File: src/rtl/enc_lag3_pipe.sv
// Closed-loop pitch lag encoder (G.729 style).
// Encodes integer lag + fraction into the pitch index and maintains the
// T0_min/T0_max search window between subframes. Fixed 4-cycle latency from
// the start-sampling edge to done, with a start/done handshake.
module enc_lag3_pipe #(
  parameter int unsigned PIT_MIN = 20,
  parameter int unsigned PIT_MAX = 143,
  parameter int unsigned W       = 16
) (
  input  logic         clk_i,
  input  logic         reset_i,
  input  logic         start_i,
  input  logic         pit_flag_i,
  input  logic [W-1:0] t0_i,
  input  logic [W-1:0] t0_frac_i,
  output logic         done_o,
  output logic [W-1:0] pitch_index_o,
  output logic [W-1:0] t0_min_o,
  output logic [W-1:0] t0_max_o
);

  // Intermediates carry two guard bits so 3*T0 and friends never wrap.
  localparam int unsigned LagW = W + 2;

  localparam logic signed [LagW-1:0] PitMinS  = LagW'(PIT_MIN);
  localparam logic signed [LagW-1:0] PitMaxS  = LagW'(PIT_MAX);
  localparam logic signed [LagW-1:0] WinLoS   = LagW'(5);
  localparam logic signed [LagW-1:0] WinSpanS = LagW'(9);
  localparam logic signed [LagW-1:0] Sf0OffS  = LagW'(58);
  localparam logic signed [LagW-1:0] Sf0HiOfS = LagW'(112);
  localparam logic signed [LagW-1:0] Sf0KneeS = LagW'(85);
  localparam logic signed [LagW-1:0] Sf1OffS  = LagW'(2);

  typedef enum logic [2:0] {
    StIdle,
    StCalcIdx,
    StCalcMin,
    StCalcMax,
    StDone
  } state_e;

  state_e state_q, state_d;

  // Operands latched at the accepted start so inputs may change afterwards.
  logic [W-1:0] t0_q, t0_d;
  logic [W-1:0] frac_q, frac_d;
  logic         flag_q, flag_d;

  logic [W-1:0] idx_q, idx_d;
  logic [W-1:0] pitch_index_q, pitch_index_d;
  logic [W-1:0] t0_min_q, t0_min_d;
  logic [W-1:0] t0_max_q, t0_max_d;
  logic         done_q, done_d;

  // Signed, widened views of the operands and current window.
  logic signed [LagW-1:0] t0_s;
  logic signed [LagW-1:0] frac_s;
  logic signed [LagW-1:0] min_s;
  logic signed [LagW-1:0] idx_sf0;
  logic signed [LagW-1:0] idx_sf1;
  logic signed [LagW-1:0] idx_full;
  logic signed [LagW-1:0] min_raw;
  logic signed [LagW-1:0] min_clamped;
  logic signed [LagW-1:0] max_raw;
  logic signed [LagW-1:0] min_from_max;

  // Index and window candidates, derived from the latched operands.
  always_comb begin
    t0_s   = signed'({{2{t0_q[W-1]}}, t0_q});
    frac_s = signed'({{2{frac_q[W-1]}}, frac_q});
    min_s  = signed'({{2{t0_min_q[W-1]}}, t0_min_q});

    // Subframe 0: fine resolution below the knee, integer resolution above.
    if (t0_s <= Sf0KneeS) begin
      idx_sf0 = (t0_s <<< 1) + t0_s - Sf0OffS + frac_s;
    end else begin
      idx_sf0 = t0_s + Sf0HiOfS;
    end

    // Subframe 1: relative to the stored window lower bound.
    idx_sf1  = ((t0_s - min_s) <<< 1) + (t0_s - min_s) + Sf1OffS + frac_s;
    idx_full = flag_q ? idx_sf1 : idx_sf0;

    min_raw      = t0_s - WinLoS;
    min_clamped  = (min_raw < PitMinS) ? PitMinS : min_raw;
    max_raw      = min_s + WinSpanS;
    min_from_max = PitMaxS - WinSpanS;
  end

  // Guard bits are dropped on purpose: outputs are truncated to W bits.
  logic unused_guard;
  assign unused_guard = ^{idx_full[LagW-1:W], min_clamped[LagW-1:W],
                          min_from_max[LagW-1:W]};

  // Next-state and datapath updates for each FSM step.
  always_comb begin
    state_d       = state_q;
    t0_d          = t0_q;
    frac_d        = frac_q;
    flag_d        = flag_q;
    idx_d         = idx_q;
    pitch_index_d = pitch_index_q;
    t0_min_d      = t0_min_q;
    t0_max_d      = t0_max_q;
    done_d        = done_q;

    unique case (state_q)
      StIdle: begin
        if (start_i) begin
          t0_d    = t0_i;
          frac_d  = t0_frac_i;
          flag_d  = pit_flag_i;
          done_d  = 1'b0;
          state_d = StCalcIdx;
        end
      end
      StCalcIdx: begin
        idx_d   = idx_full[W-1:0];
        state_d = StCalcMin;
      end
      StCalcMin: begin
        if (!flag_q) begin
          t0_min_d = min_clamped[W-1:0];
        end
        state_d = StCalcMax;
      end
      StCalcMax: begin
        // Uses the T0_min written in the previous step.
        if (!flag_q) begin
          if (max_raw > PitMaxS) begin
            t0_max_d = PitMaxS[W-1:0];
            t0_min_d = min_from_max[W-1:0];
          end else begin
            t0_max_d = max_raw[W-1:0];
          end
        end
        state_d = StDone;
      end
      StDone: begin
        pitch_index_d = idx_q;
        done_d        = 1'b1;
        state_d       = StIdle;
      end
      default: begin
        state_d = StIdle;
      end
    endcase
  end

  // FSM state register; reset aborts any encode in flight.
  always_ff @(posedge clk_i) begin
    if (reset_i) begin
      state_q <= StIdle;
    end else begin
      state_q <= state_d;
    end
  end

  // Datapath and result registers.
  always_ff @(posedge clk_i) begin
    if (reset_i) begin
      t0_q          <= '0;
      frac_q        <= '0;
      flag_q        <= 1'b0;
      idx_q         <= '0;
      pitch_index_q <= '0;
      t0_min_q      <= PitMinS[W-1:0];
      t0_max_q      <= W'(PIT_MIN + 9);
      done_q        <= 1'b0;
    end else begin
      t0_q          <= t0_d;
      frac_q        <= frac_d;
      flag_q        <= flag_d;
      idx_q         <= idx_d;
      pitch_index_q <= pitch_index_d;
      t0_min_q      <= t0_min_d;
      t0_max_q      <= t0_max_d;
      done_q        <= done_d;
    end
  end

  assign done_o        = done_q;
  assign pitch_index_o = pitch_index_q;
  assign t0_min_o      = t0_min_q;
  assign t0_max_o      = t0_max_q;

endmodule

File: config.mk
export PLATFORM = ihp-sg13g2
export DESIGN_NAME = enc_lag3_pipe
export DESIGN_NICKNAME = d
export VERILOG_FILES = /design/src/rtl/enc_lag3_pipe.sv
export SDC_FILE = /design/constraint.sdc
export NUM_CORES = 1
export LEC_CHECK = 0
export BUFFER_PORTS_ARGS = -buffer_cell sg13g2_buf_4
export CORE_MARGIN = 35
export CORE_UTILIZATION = 59
export CTS_CLUSTER_DIAMETER = 40
export CTS_CLUSTER_SIZE = 6
export DETAILED_ROUTE_END_ITERATION = 10
export PLACE_DENSITY = 0.88
export SKIP_LAST_GASP = 1
export SLEW_MARGIN = 40
export SYNTH_ARGS = -nofsm -noshare
export SYNTH_HDL_FRONTEND = slang
export SYNTH_SLANG_ARGS = --single-unit
File: constraint.sdc
create_clock -name clk_i -period 4.8 [get_ports clk_i]
set_input_delay 0.72 -clock clk_i [delete_from_list [all_inputs] [get_ports clk_i]]
set_output_delay 0.72 -clock clk_i [all_outputs]
set_load 0.02 [all_outputs]
==> impl_metrics.env, run 1 <==
export IMPL_reg2reg_from="t0_q[2]"
export IMPL_metal2_length_mm=18.31
export IMPL_outcome="finished, violations left"
export IMPL_dieArea_um2=56740
export IMPL_yosys_top_cells_area="dfrbpq_1 (29%), xnor2_1 (11%), nand2_1 (9.6%)"
export IMPL_num_rows=43
export IMPL_stdcell_area_um2=19080
export IMPL_tap_cells=0
export IMPL_clock_latency_ns=0.31
export IMPL_clkSinkCount=99
export IMPL_antenna_found_initial=0
export IMPL_worstSetupPathType="flip-flop to flip-flop"
export IMPL_grt_pass1_vias=9240
export IMPL_cts_root_buf="buf_8"
export IMPL_ys_seq_elements=99
export IMPL_drv_fanout=1
export IMPL_drcViolationCount=0
export IMPL_startpoint="t0_q[2]"
export IMPL_n_fill_cell=1344
export IMPL_syn_to_final_growth_pct=14.31
export IMPL_path_max_fanout=8
export IMPL_clkTransAtPathRegs_ns=0.03
export IMPL_fmax_mhz=225.7
export IMPL_die_w_um=238.2
export IMPL_htree_num_levels=4
export IMPL_overflow=0
export IMPL_synth_top_cell_by_area="dfrbpq_1"
export IMPL_totalWireLength_mm=38.20
export IMPL_grt_start_max_net_pins=17
export IMPL_grtUsageTotal_pct=8.746
export IMPL_drt_iter0_markers=719
export IMPL_drv_slew=0
export IMPL_setup_viol=0
export IMPL_rsz0062_at_grt="false"
export IMPL_wl_metal4_mm=2.416
export IMPL_synth_cell_types=38
export IMPL_start_util_pct=61.13
export IMPL_synth_compound_area_share_pct=21.50
export IMPL_fin_skew_ns=0.01373
export IMPL_synthSimpleGateAreaFrac_pct=28.00
export IMPL_coreArea_um2=27310
export IMPL_max_clock_path_buffers=2
export IMPL_ant_nets=0
export IMPL_synthMuxAreaShare_pct=0.6522
export IMPL_ys_warn_count=1
export IMPL_placed_cell_area_um2=18260
export IMPL_p_leak_nw=622.8
export IMPL_gp_congestion=0.5349
export IMPL_fin_crit_sh_pct=92.32
export IMPL_synth_top_flop_cell="dfrbpq_1"
export IMPL_worst_pin_slew_ns=0.4839
export IMPL_fin_ws_ns=0.3685
export IMPL_synth_avg_cell_area_um2=12.40
export IMPL_dp_hpwl_mm=30.65
export IMPL_final_hold_viol_count=0
export IMPL_cap_violations=0
export IMPL_cts_setup_buffers=0
export IMPL_end_kind="flip-flop"
export IMPL_synth_area_um2=16690
export IMPL_period_minus_slack_ns=4.431
export IMPL_synth_comb_area_leader="simple AND/OR/NAND/NOR gates"
export IMPL_layout_nets=1557
export IMPL_avgViaCountPerCell=6.312
export IMPL_fin_setup_tns_ns=0
export IMPL_peakVddDrop_mv=5.097
export IMPL_grt_pass1_wl_mm=60.06
export IMPL_synth_top_cell_area_share_pct=29.06
export IMPL_postCtsHoldBufs=0
export IMPL_drt_wirelength_per_cell_um=24.93
export IMPL_critPathRequiredTime_ns=4.96
export IMPL_tritoncts="done"
export IMPL_finalPower_w=0.003434
export IMPL_critPathLaunchType="flip-flop"
export IMPL_cp_arrival_ns=4.59
export IMPL_yosysSeqAreaShare_pct=29.06
export IMPL_vias=9670
export IMPL_die_h_um=238.2
export IMPL_wl_metal3_mm=17.40
export IMPL_power_density_nw_per_um2=179.9
export IMPL_postSynthCellCount=1346
export IMPL_drive_above_1_share_pct=7.572
export IMPL_num_antenna_cells=0
export IMPL_dr_pass1_iters=5
export IMPL_synth_xor_area_share_pct=12.52
export IMPL_highest_layer="Metal5"
export IMPL_violations="fanout limit"
export IMPL_cts_made_buffers=17
export IMPL_port_buffers=82
export IMPL_ios=85
export IMPL_ctsResizeCount=0
export IMPL_hold_start="t0_max_o[10]"
export IMPL_max_slew_margin_pct=80.70
export IMPL_preCtsSetupSlack_ns=0.5699
export IMPL_hp_class="flip-flop to flip-flop"
export IMPL_fin_util_pct=69.88
[sequential cells by signal, summed over array words and instances, names as in the netlist]
| signal | flops |
|---|---|
| done_o | 1 |
| pitch_index_o | 16 |
| frac_q | 16 |
| t0_max_o | 15 |
| state_q | 3 |
| flag_q | 1 |
| t0_min_o | 15 |
| t0_q | 16 |
| idx_q | 16 |
[area by class of cell]
cell class                      count  area, um2  area share, %
Multi-Input combinational cell   1064      10460          54.84
Sequential cell                    99       4850          25.42
Timing Repair Buffer              179       1894          9.927
Clock buffer                       17      749.3          3.927
Tie cell                          101      733.0          3.841
Inverter                           59      321.1          1.683
Clock inverter                     13      70.76         0.3708
[cell usage in the layout, fill, tap and decap left out]
master,n
o21ai_1,112
nand2b_2,1
xor2_1,20
nor2b_2,3
xnor2_1,124
buf_16,16
nor3_1,33
nor3_2,4
mux2_1,6
nor4_1,18
or4_1,4
nor2_1,115
a21o_2,2
buf_1,97
and3_2,2
and2_1,30
or3_1,3
a22oi_1,42
a21oi_1,135
nor4_2,3
nand3b_1,4
buf_8,1
buf_4,82
a21o_1,28
nand2b_1,32
and4_1,2
a221oi_1,33
or2_1,17
and3_1,2
nand2_1,220
inv_1,72
a21oi_2,2
nor2b_1,22
tielo,2
dfrbpq_1,99
tiehi,99
nand4_1,7
nand3_1,38
[critical path, stage by stage, from the launching register on]
cell and delay, ns:
dfrbpq_1 0.26, xnor2_1 0.23, xnor2_1 0.29, mux2_1 0.22, nand2_1 0.04, nand4_1 0.29
a22oi_1 0.15, a221oi_1 0.16, a221oi_1 0.31, o21ai_1 0.18, a21o_1 0.16, a22oi_1 0.26
a21oi_1 0.14, o21ai_1 0.21, o21ai_1 0.21, nor4_1 0.28, or3_1 0.23, nor3_2 0.07
o21ai_1 0.12, nand4_1 0.18, xnor2_1 0.11, a21oi_1 0.08, a221oi_1 0.12
[worst paths after layout]
| check | endpoint | slack (ns) | cells past startpoint |
|---|---|---|---|
| setup / recovery | idx_q[14] | 0.37 | 22 |
| hold / removal | t0_max_o[10] | 0.27 | 1 |
| setup reg to reg | idx_q[14] | 0.37 | 22 |
| hold reg to reg | t0_max_o[10] | 0.27 | 1 |
[cells in the mapped netlist (2+ instances only)]
cell type,number
dfrbpq_1,99
nand4_1,7
and4_1,2
a21oi_1,135
xor2_1,20
xnor2_1,124
inv_1,59
nand2_1,220
buf_2,9
a221oi_1,33
nor2b_1,22
nand3b_1,4
nor4_1,18
nor3_2,4
nand2b_1,32
or2_1,17
nor2b_2,3
nand3_1,38
o21ai_1,112
a21oi_2,2
and3_1,2
mux2_1,6
buf_8,6
a22oi_1,42
a21o_2,2
a21o_1,28
and2_1,30
nor2_1,115
nor4_2,3
buf_4,6
buf_1,101
and3_2,2
nor3_1,33
or3_1,3
or4_1,4
[cells by family after synthesis]
logic type      Yosys count
simple gates            560
compound gates          354
buf+inv                 181
xor+xnor                144
flops                    99
mux                       6
other cells               2
[layer usage]
metal	track usage [%]	up-vias
Metal5	0	-
Metal4	0.2760	12
Metal3	14.34	439
Metal2	21.05	4341
Metal1	-	4878
[through the flow]
stage / hold WS [ns] / cells
detailed placement: 0.2690 / 1502
finish: 0.2733 / 1532
CTS: 0.2775 / 1532
floorplan: 0.2732 / 1445
global placement: 0.2672 / 1502
global route: 0.2833 / 1532
[report_power, final]
group	internal (W)	switching, W	total [W]
sequential	0.00118	0.0000406	0.00122
combinational	0.000559	0.000875	0.00143
clock	0.000508	0.000275	0.000783
total	0.00224	0.00119	0.00343
Note: power is estimated with default switching activity, not from simulation.
==> run 2: changes to the inputs <==
--- a/config.mk
+++ b/config.mk
@@ -7,11 +7,11 @@
 export LEC_CHECK = 0
 export BUFFER_PORTS_ARGS = -buffer_cell sg13g2_buf_4
 export CORE_MARGIN = 35
-export CORE_UTILIZATION = 59
+export CORE_UTILIZATION = 60
 export CTS_CLUSTER_DIAMETER = 40
 export CTS_CLUSTER_SIZE = 6
 export DETAILED_ROUTE_END_ITERATION = 10
-export PLACE_DENSITY = 0.88
+export PLACE_DENSITY = 0.9
 export SKIP_LAST_GASP = 1
 export SLEW_MARGIN = 40
 export SYNTH_ARGS = -nofsm -noshare
==> run 2 against run 1 <==
Against the previous run: the run still ends with fanout limit unresolved; design area barely moved; via count fell by 0.37%; sequential power barely moved; combinational power barely moved; die area fell by 1.2%; count of clock-buffer cells in the layout did not move; first-iteration DRC count fell by 5.6%; fmax fell by 0.77%; largest cell class unchanged; largest power group unchanged; highest routed layer unchanged.
==> impl_metrics.env, run 2 (synthesized netlist as in run 1, its figures left out) <==
export IMPL_outcome="finished, violations left"
export IMPL_violations="fanout limit"
export IMPL_drive_above_1_share_pct=7.577
export IMPL_dr_pass1_iters=5
export IMPL_drv_fanout=1
export IMPL_crit_chain="nor2b_1 > o21ai_1 > a21o_2 > buf_1 > mux2_1 > xor2_1 > nor3_1 > a221oi_1 > a221oi_1 > o21ai_1 > a21o_1 > a22oi_1 > a21oi_1 > o21ai_1 > o21ai_1 > nor4_1 > or3_1 > a221oi_1 > a221oi_1 > xnor2_1 > a221oi_1 > nor3_1"
export IMPL_ios=85
export IMPL_critPathRequiredTime_ns=4.97
export IMPL_max_slew_margin_pct=81.80
export IMPL_drcViolationCount=0
export IMPL_htree_num_levels=4
export IMPL_gp_congestion=0.5340
export IMPL_fin_setup_tns_ns=0
export IMPL_tap_cells=0
export IMPL_dp_hpwl_mm=29.53
export IMPL_setup_viol=0
export IMPL_cts_root_buf="buf_8"
export IMPL_ctsResizeCount=0
export IMPL_final_hold_viol_count=0
export IMPL_path_max_fanout=8
export IMPL_postCtsHoldBufs=0
export IMPL_clkTransAtPathRegs_ns=0.03
export IMPL_cts_setup_buffers=0
export IMPL_wl_metal3_mm=16.86
export IMPL_layout_nets=1556
export IMPL_tritoncts="done"
export IMPL_p_int_w=0.002242
export IMPL_layout_commonest_cell="nand2_1"
export IMPL_p_leak_nw=606.1
export IMPL_cap_violations=0
export IMPL_max_clock_path_buffers=2
export IMPL_fin_crit_sh_pct=93.04
export IMPL_combPwrFrac_pct=41.3
export IMPL_grtUsageTotal_pct=8.749
export IMPL_n_fill_cell=1349
export IMPL_start_util_pct=61.66
export IMPL_fmax_mhz=223.9
export IMPL_fin_ws_ns=0.3339
export IMPL_drt_wirelength_per_cell_um=24.20
export IMPL_fin_skew_ns=0.01451
export IMPL_placed_cell_area_um2=18250
export IMPL_clock_latency_ns=0.31
export IMPL_drt_iter0_markers=679
export IMPL_p_switching_w=0.001155
export IMPL_peakVddDrop_mv=3.708
export IMPL_overflow=0
export IMPL_final_cell_mix="nand2_1 (220), a21oi_1 (135), xnor2_1 (124)"
export IMPL_avgViaCountPerCell=6.293
export IMPL_vias=9634
export IMPL_wl_metal4_mm=2.442
export IMPL_grt_pass1_wl_mm=58.09
export IMPL_num_rows=43
export IMPL_finalPower_w=0.003398
export IMPL_port_buffers=82
export IMPL_worst_pin_slew_ns=0.4562
export IMPL_slowest_stage="o21ai_1"
export IMPL_grt_start_max_net_pins=17
export IMPL_r2r_setup_slack_ns=0.33
export IMPL_p_seq_share_pct=35.8
export IMPL_power_density_nw_per_um2=178.2
export IMPL_metal2_length_mm=17.67
export IMPL_period_minus_slack_ns=4.466
export IMPL_rsz0062_at_grt="false"
export IMPL_preCtsSetupSlack_ns=0.5105
export IMPL_crit_path_max_incr_delay_ns=0.36
export IMPL_p_sw_share_pct=34.00
export IMPL_dieArea_um2=56070
export IMPL_antenna_found_initial=0
export IMPL_end_kind="flip-flop"
export IMPL_num_antenna_cells=0
export IMPL_totalWireLength_mm=37.06
export IMPL_drv_slew=0
export IMPL_die_w_um=236.8
export IMPL_worstSetupPathType="flip-flop to flip-flop"
export IMPL_hp_class="flip-flop to flip-flop"
export IMPL_critPathLaunchType="flip-flop"
export IMPL_grt_pass1_vias=9098
export IMPL_clkSinkCount=99
export IMPL_pwr_share_clk_pct=22.8
export IMPL_coreArea_um2=27070
export IMPL_syn_to_final_growth_pct=14.27
export IMPL_stdcell_area_um2=19070
export IMPL_cts_made_buffers=17
export IMPL_crit_top_cell="a221oi_1"
export IMPL_die_h_um=236.8
export IMPL_cp_arrival_ns=4.64
export IMPL_ant_nets=0
## run 2: cell types whose count changed in the layout (fill, tap and decap cells not counted)
cell	change
buf_1	-1
## run 2: path summary, 6_finish.rpt
| kind | start | cells past startpoint | end |
|---|---|---|---|
| worst max-delay path | t0_min_o[1] | 22 | idx_q[15] |
| worst min-delay path | t0_max_o[11] | 1 | t0_max_o[11] |
| worst max register to register | t0_min_o[1] | 22 | idx_q[15] |
| worst min register to register | t0_max_o[11] | 1 | t0_max_o[11] |
## run 2: power by group through the flow
| stage | sequential [W] | clock (W) | combinational [W] |
|---|---|---|---|
| after floorplan | 0.00120 | 0 | 0.00114 |
| after global placement | 0.00122 | 0 | 0.00133 |
| after detailed placement | 0.00123 | 0 | 0.00136 |
| after CTS | 0.00122 | 0.000788 | 0.00138 |
| after global routing | 0.00122 | 0.000822 | 0.00154 |
| final | 0.00122 | 0.000776 | 0.00140 |
## run 2: per-stage QoR
stage                     hold WS (ns)  utilization (%)  instances
after global routing            0.2687            70.46       1531
after detailed placement        0.2707            67.43       1501
after CTS                       0.2791            70.46       1531
after global placement          0.2671            67.43       1501
after floorplan                 0.2732                -       1445
final                           0.2743            70.46       1531
## run 2: final cells by class
type	instances	area, um2	area share, %
multi-input combinational	1064	10460	54.86
sequential	99	4850	25.43
timing repair buffer	178	1887	9.893
clock buffer	17	749.3	3.928
tie	101	733.0	3.843
inverter	59	321.1	1.684
clock inverter	13	70.76	0.3710
## run 2: routing by layer
metal	track usage [%]	vias up	share of wire [%]
Metal1	-	4879	-
Metal2	21.27	4297	48
Metal3	14.22	444	45
Metal4	0.2334	14	6.6
Metal5	0	-	0.23
## run 2: critical path: cells and delay by family, from the launching register on
kind | cells | cell delay (ns)
compound gates | 13 | 2.52
xor+xnor | 2 | 0.25
buf+inv | 1 | 0.17
flops | 1 | 0.26
simple gates | 5 | 0.90
mux | 1 | 0.20
==> run 3: changes to the inputs <==
==> constraint.sdc (replaced) <==
create_clock -name clk_i -period 5.15 [get_ports clk_i]
set_input_delay 0.7725 -clock clk_i [delete_from_list [all_inputs] [get_ports clk_i]]
set_output_delay 0.7725 -clock clk_i [all_outputs]
set_load 0.02 [all_outputs]
==> run 3 against run 2 <==
Against the previous run: the run still ends with fanout limit unresolved; first-iteration DRC count up 14%; fmax shrank 3.0%; largest cell class unchanged; clock skew shrank 0.0093 ns; hold slack improved by 0.0047 ns; sequential power is 7% lower; combinational power fell by 5%; register-to-register slack gained 0.21 ns; clock power fell by 6.1%; count of clock-buffer cells in the layout did not move.
==> impl_metrics.env, run 3 (synthesized netlist as in run 1, its figures left out) <==
export IMPL_fin_ws_ns=0.5454
export IMPL_peakVddDrop_mv=5.583
export IMPL_rsz0062_at_grt="false"
export IMPL_worstSetupPathType="flip-flop to flip-flop"
export IMPL_clkTransAtPathRegs_ns=0.03
export IMPL_cap_violations=0
export IMPL_ios=85
export IMPL_critPathRequiredTime_ns=5.31
export IMPL_dieArea_um2=56070
export IMPL_ctsResizeCount=0
export IMPL_overflow=0
export IMPL_fin_skew_ns=0.005190
export IMPL_cp_arrival_ns=4.76
export IMPL_tritoncts="done"
export IMPL_violations="fanout limit"
export IMPL_layout_nets=1556
export IMPL_drcViolationCount=0
export IMPL_worstRegToRegCells=23
export IMPL_drive_above_1_share_pct=7.577
export IMPL_tap_cells=0
export IMPL_outcome="finished, violations left"
export IMPL_clkSinkCount=99
export IMPL_hp_class="flip-flop to flip-flop"
export IMPL_drv_fanout=1
export IMPL_preCtsSetupSlack_ns=0.7880
export IMPL_critPathLaunchType="flip-flop"
export IMPL_holdWs_ns=0.2790
export IMPL_final_cell_mix="nand2_1 (220), a21oi_1 (135), xnor2_1 (124)"
export IMPL_cts_made_buffers=17
export IMPL_coreArea_um2=27070
export IMPL_period_minus_slack_ns=4.605
export IMPL_ant_nets=0
export IMPL_power_density_nw_per_um2=167.5
export IMPL_layout_commonest_cell="nand2_1"
export IMPL_fin_setup_tns_ns=0
export IMPL_end_kind="flip-flop"
export IMPL_drt_iter0_markers=775
export IMPL_cts_root_buf="buf_8"
export IMPL_fmax_mhz=217.2
export IMPL_setup_viol=0
export IMPL_use_metal4_pct=0.3657
export IMPL_grtUsagemetal3_pct=14.19
export IMPL_seqCellArea_um2=4850
export IMPL_grt_pass1_wl_mm=58.20
export IMPL_max_slew_margin_pct=80.19
export IMPL_avgViaCountPerCell=6.418
export IMPL_num_rows=43
export IMPL_grtUsageTotal_pct=8.771
export IMPL_max_clock_path_buffers=2
export IMPL_gr_max_usage_layer="Metal2"
export IMPL_fin_crit_sh_pct=89.41
export IMPL_gp_congestion=0.5344
export IMPL_p_leak_nw=611.2
export IMPL_totalWireLength_mm=37.60
export IMPL_dr_pass1_iters=5
export IMPL_grt_pass1_vias=9075
export IMPL_drv_slew=0
export IMPL_num_antenna_cells=0
export IMPL_htree_num_levels=4
export IMPL_final_hold_viol_count=0
export IMPL_path_max_fanout=8
export IMPL_die_h_um=236.8
export IMPL_drt_wirelength_per_cell_um=24.56
export IMPL_port_buffers=82
export IMPL_syn_to_final_growth_pct=14.27
export IMPL_vias=9826
export IMPL_dp_hpwl_mm=30.30
export IMPL_worst_pin_slew_ns=0.4967
export IMPL_grt_start_max_net_pins=17
export IMPL_postCtsHoldBufs=0
export IMPL_n_fill_cell=1312
export IMPL_start_util_pct=61.66
export IMPL_clock_latency_ns=0.30
export IMPL_hold_depth=1
export IMPL_multiInputGateArea_um2=10460
export IMPL_antenna_found_initial=0
export IMPL_metal2_usage_pct=21.27
export IMPL_cts_setup_buffers=0
export IMPL_die_w_um=236.8
[run 3: cell counts in the layout (fill, tap and decap cells not counted)]
No cell type changed its count.
[run 3: final timing paths]
| path | startpoint | to | slack, ns |
|---|---|---|---|
| setup / recovery | t0_q[2] | idx_q[14] | 0.55 |
| hold / removal | t0_max_o[13] | t0_max_o[13] | 0.28 |
| setup reg to reg | t0_q[2] | idx_q[14] | 0.55 |
| hold reg to reg | t0_max_o[13] | t0_max_o[13] | 0.28 |
[run 3: cell type report]
class,instances,area share [%]
tie cells,101,3.843
flip-flops and latches,99,25.43
inverters,59,1.684
clock inverters,13,0.3710
clock buffers,17,3.928
repair buffers,178,9.893
multi-input cells,1064,54.86
[run 3: report_power, final]
group	internal, W	switching, W
registers	0.00110	0.0000390
clock network	0.000473	0.000255
logic	0.000521	0.000811
total	0.00209	0.00111
[run 3: critical path, stage by stage (launching register included)]
cell      delay [ns]
dfrbpq_1        0.20
buf_1           0.17
xnor2_1         0.24
xnor2_1         0.28
mux2_1          0.22
nand2_1         0.05
nand4_1         0.28
a22oi_1         0.15
a221oi_1        0.17
a221oi_1        0.30
o21ai_1         0.19
a21o_1          0.18
a22oi_1         0.28
a21oi_1         0.14
o21ai_1         0.20
o21ai_1         0.19
nor4_1          0.28
or3_1           0.24
nor3_2          0.07
o21ai_1         0.13
nand4_1         0.17
xnor2_1         0.10
a21oi_1         0.08
a221oi_1        0.14
[run 3: stage by stage]
stage,utilization (%),total power (W),instance area (um2),cells
final,70.46,0.003196,19070,1531
after global routing,70.46,0.003356,19070,1531
after CTS,70.46,0.003169,19070,1531
after detailed placement,67.43,0.002430,18250,1501
after global placement,67.43,0.002381,18250,1501
after floorplan,-,0.002186,17410,1445
[run 3: metal layers]
layer	up-vias	wire length, um	share of wire (%)
Metal1	4867	-	-
Metal3	530	16920	45
Metal5	-	131	0.35
Metal4	12	2848	7.6
Metal2	4417	17700	47
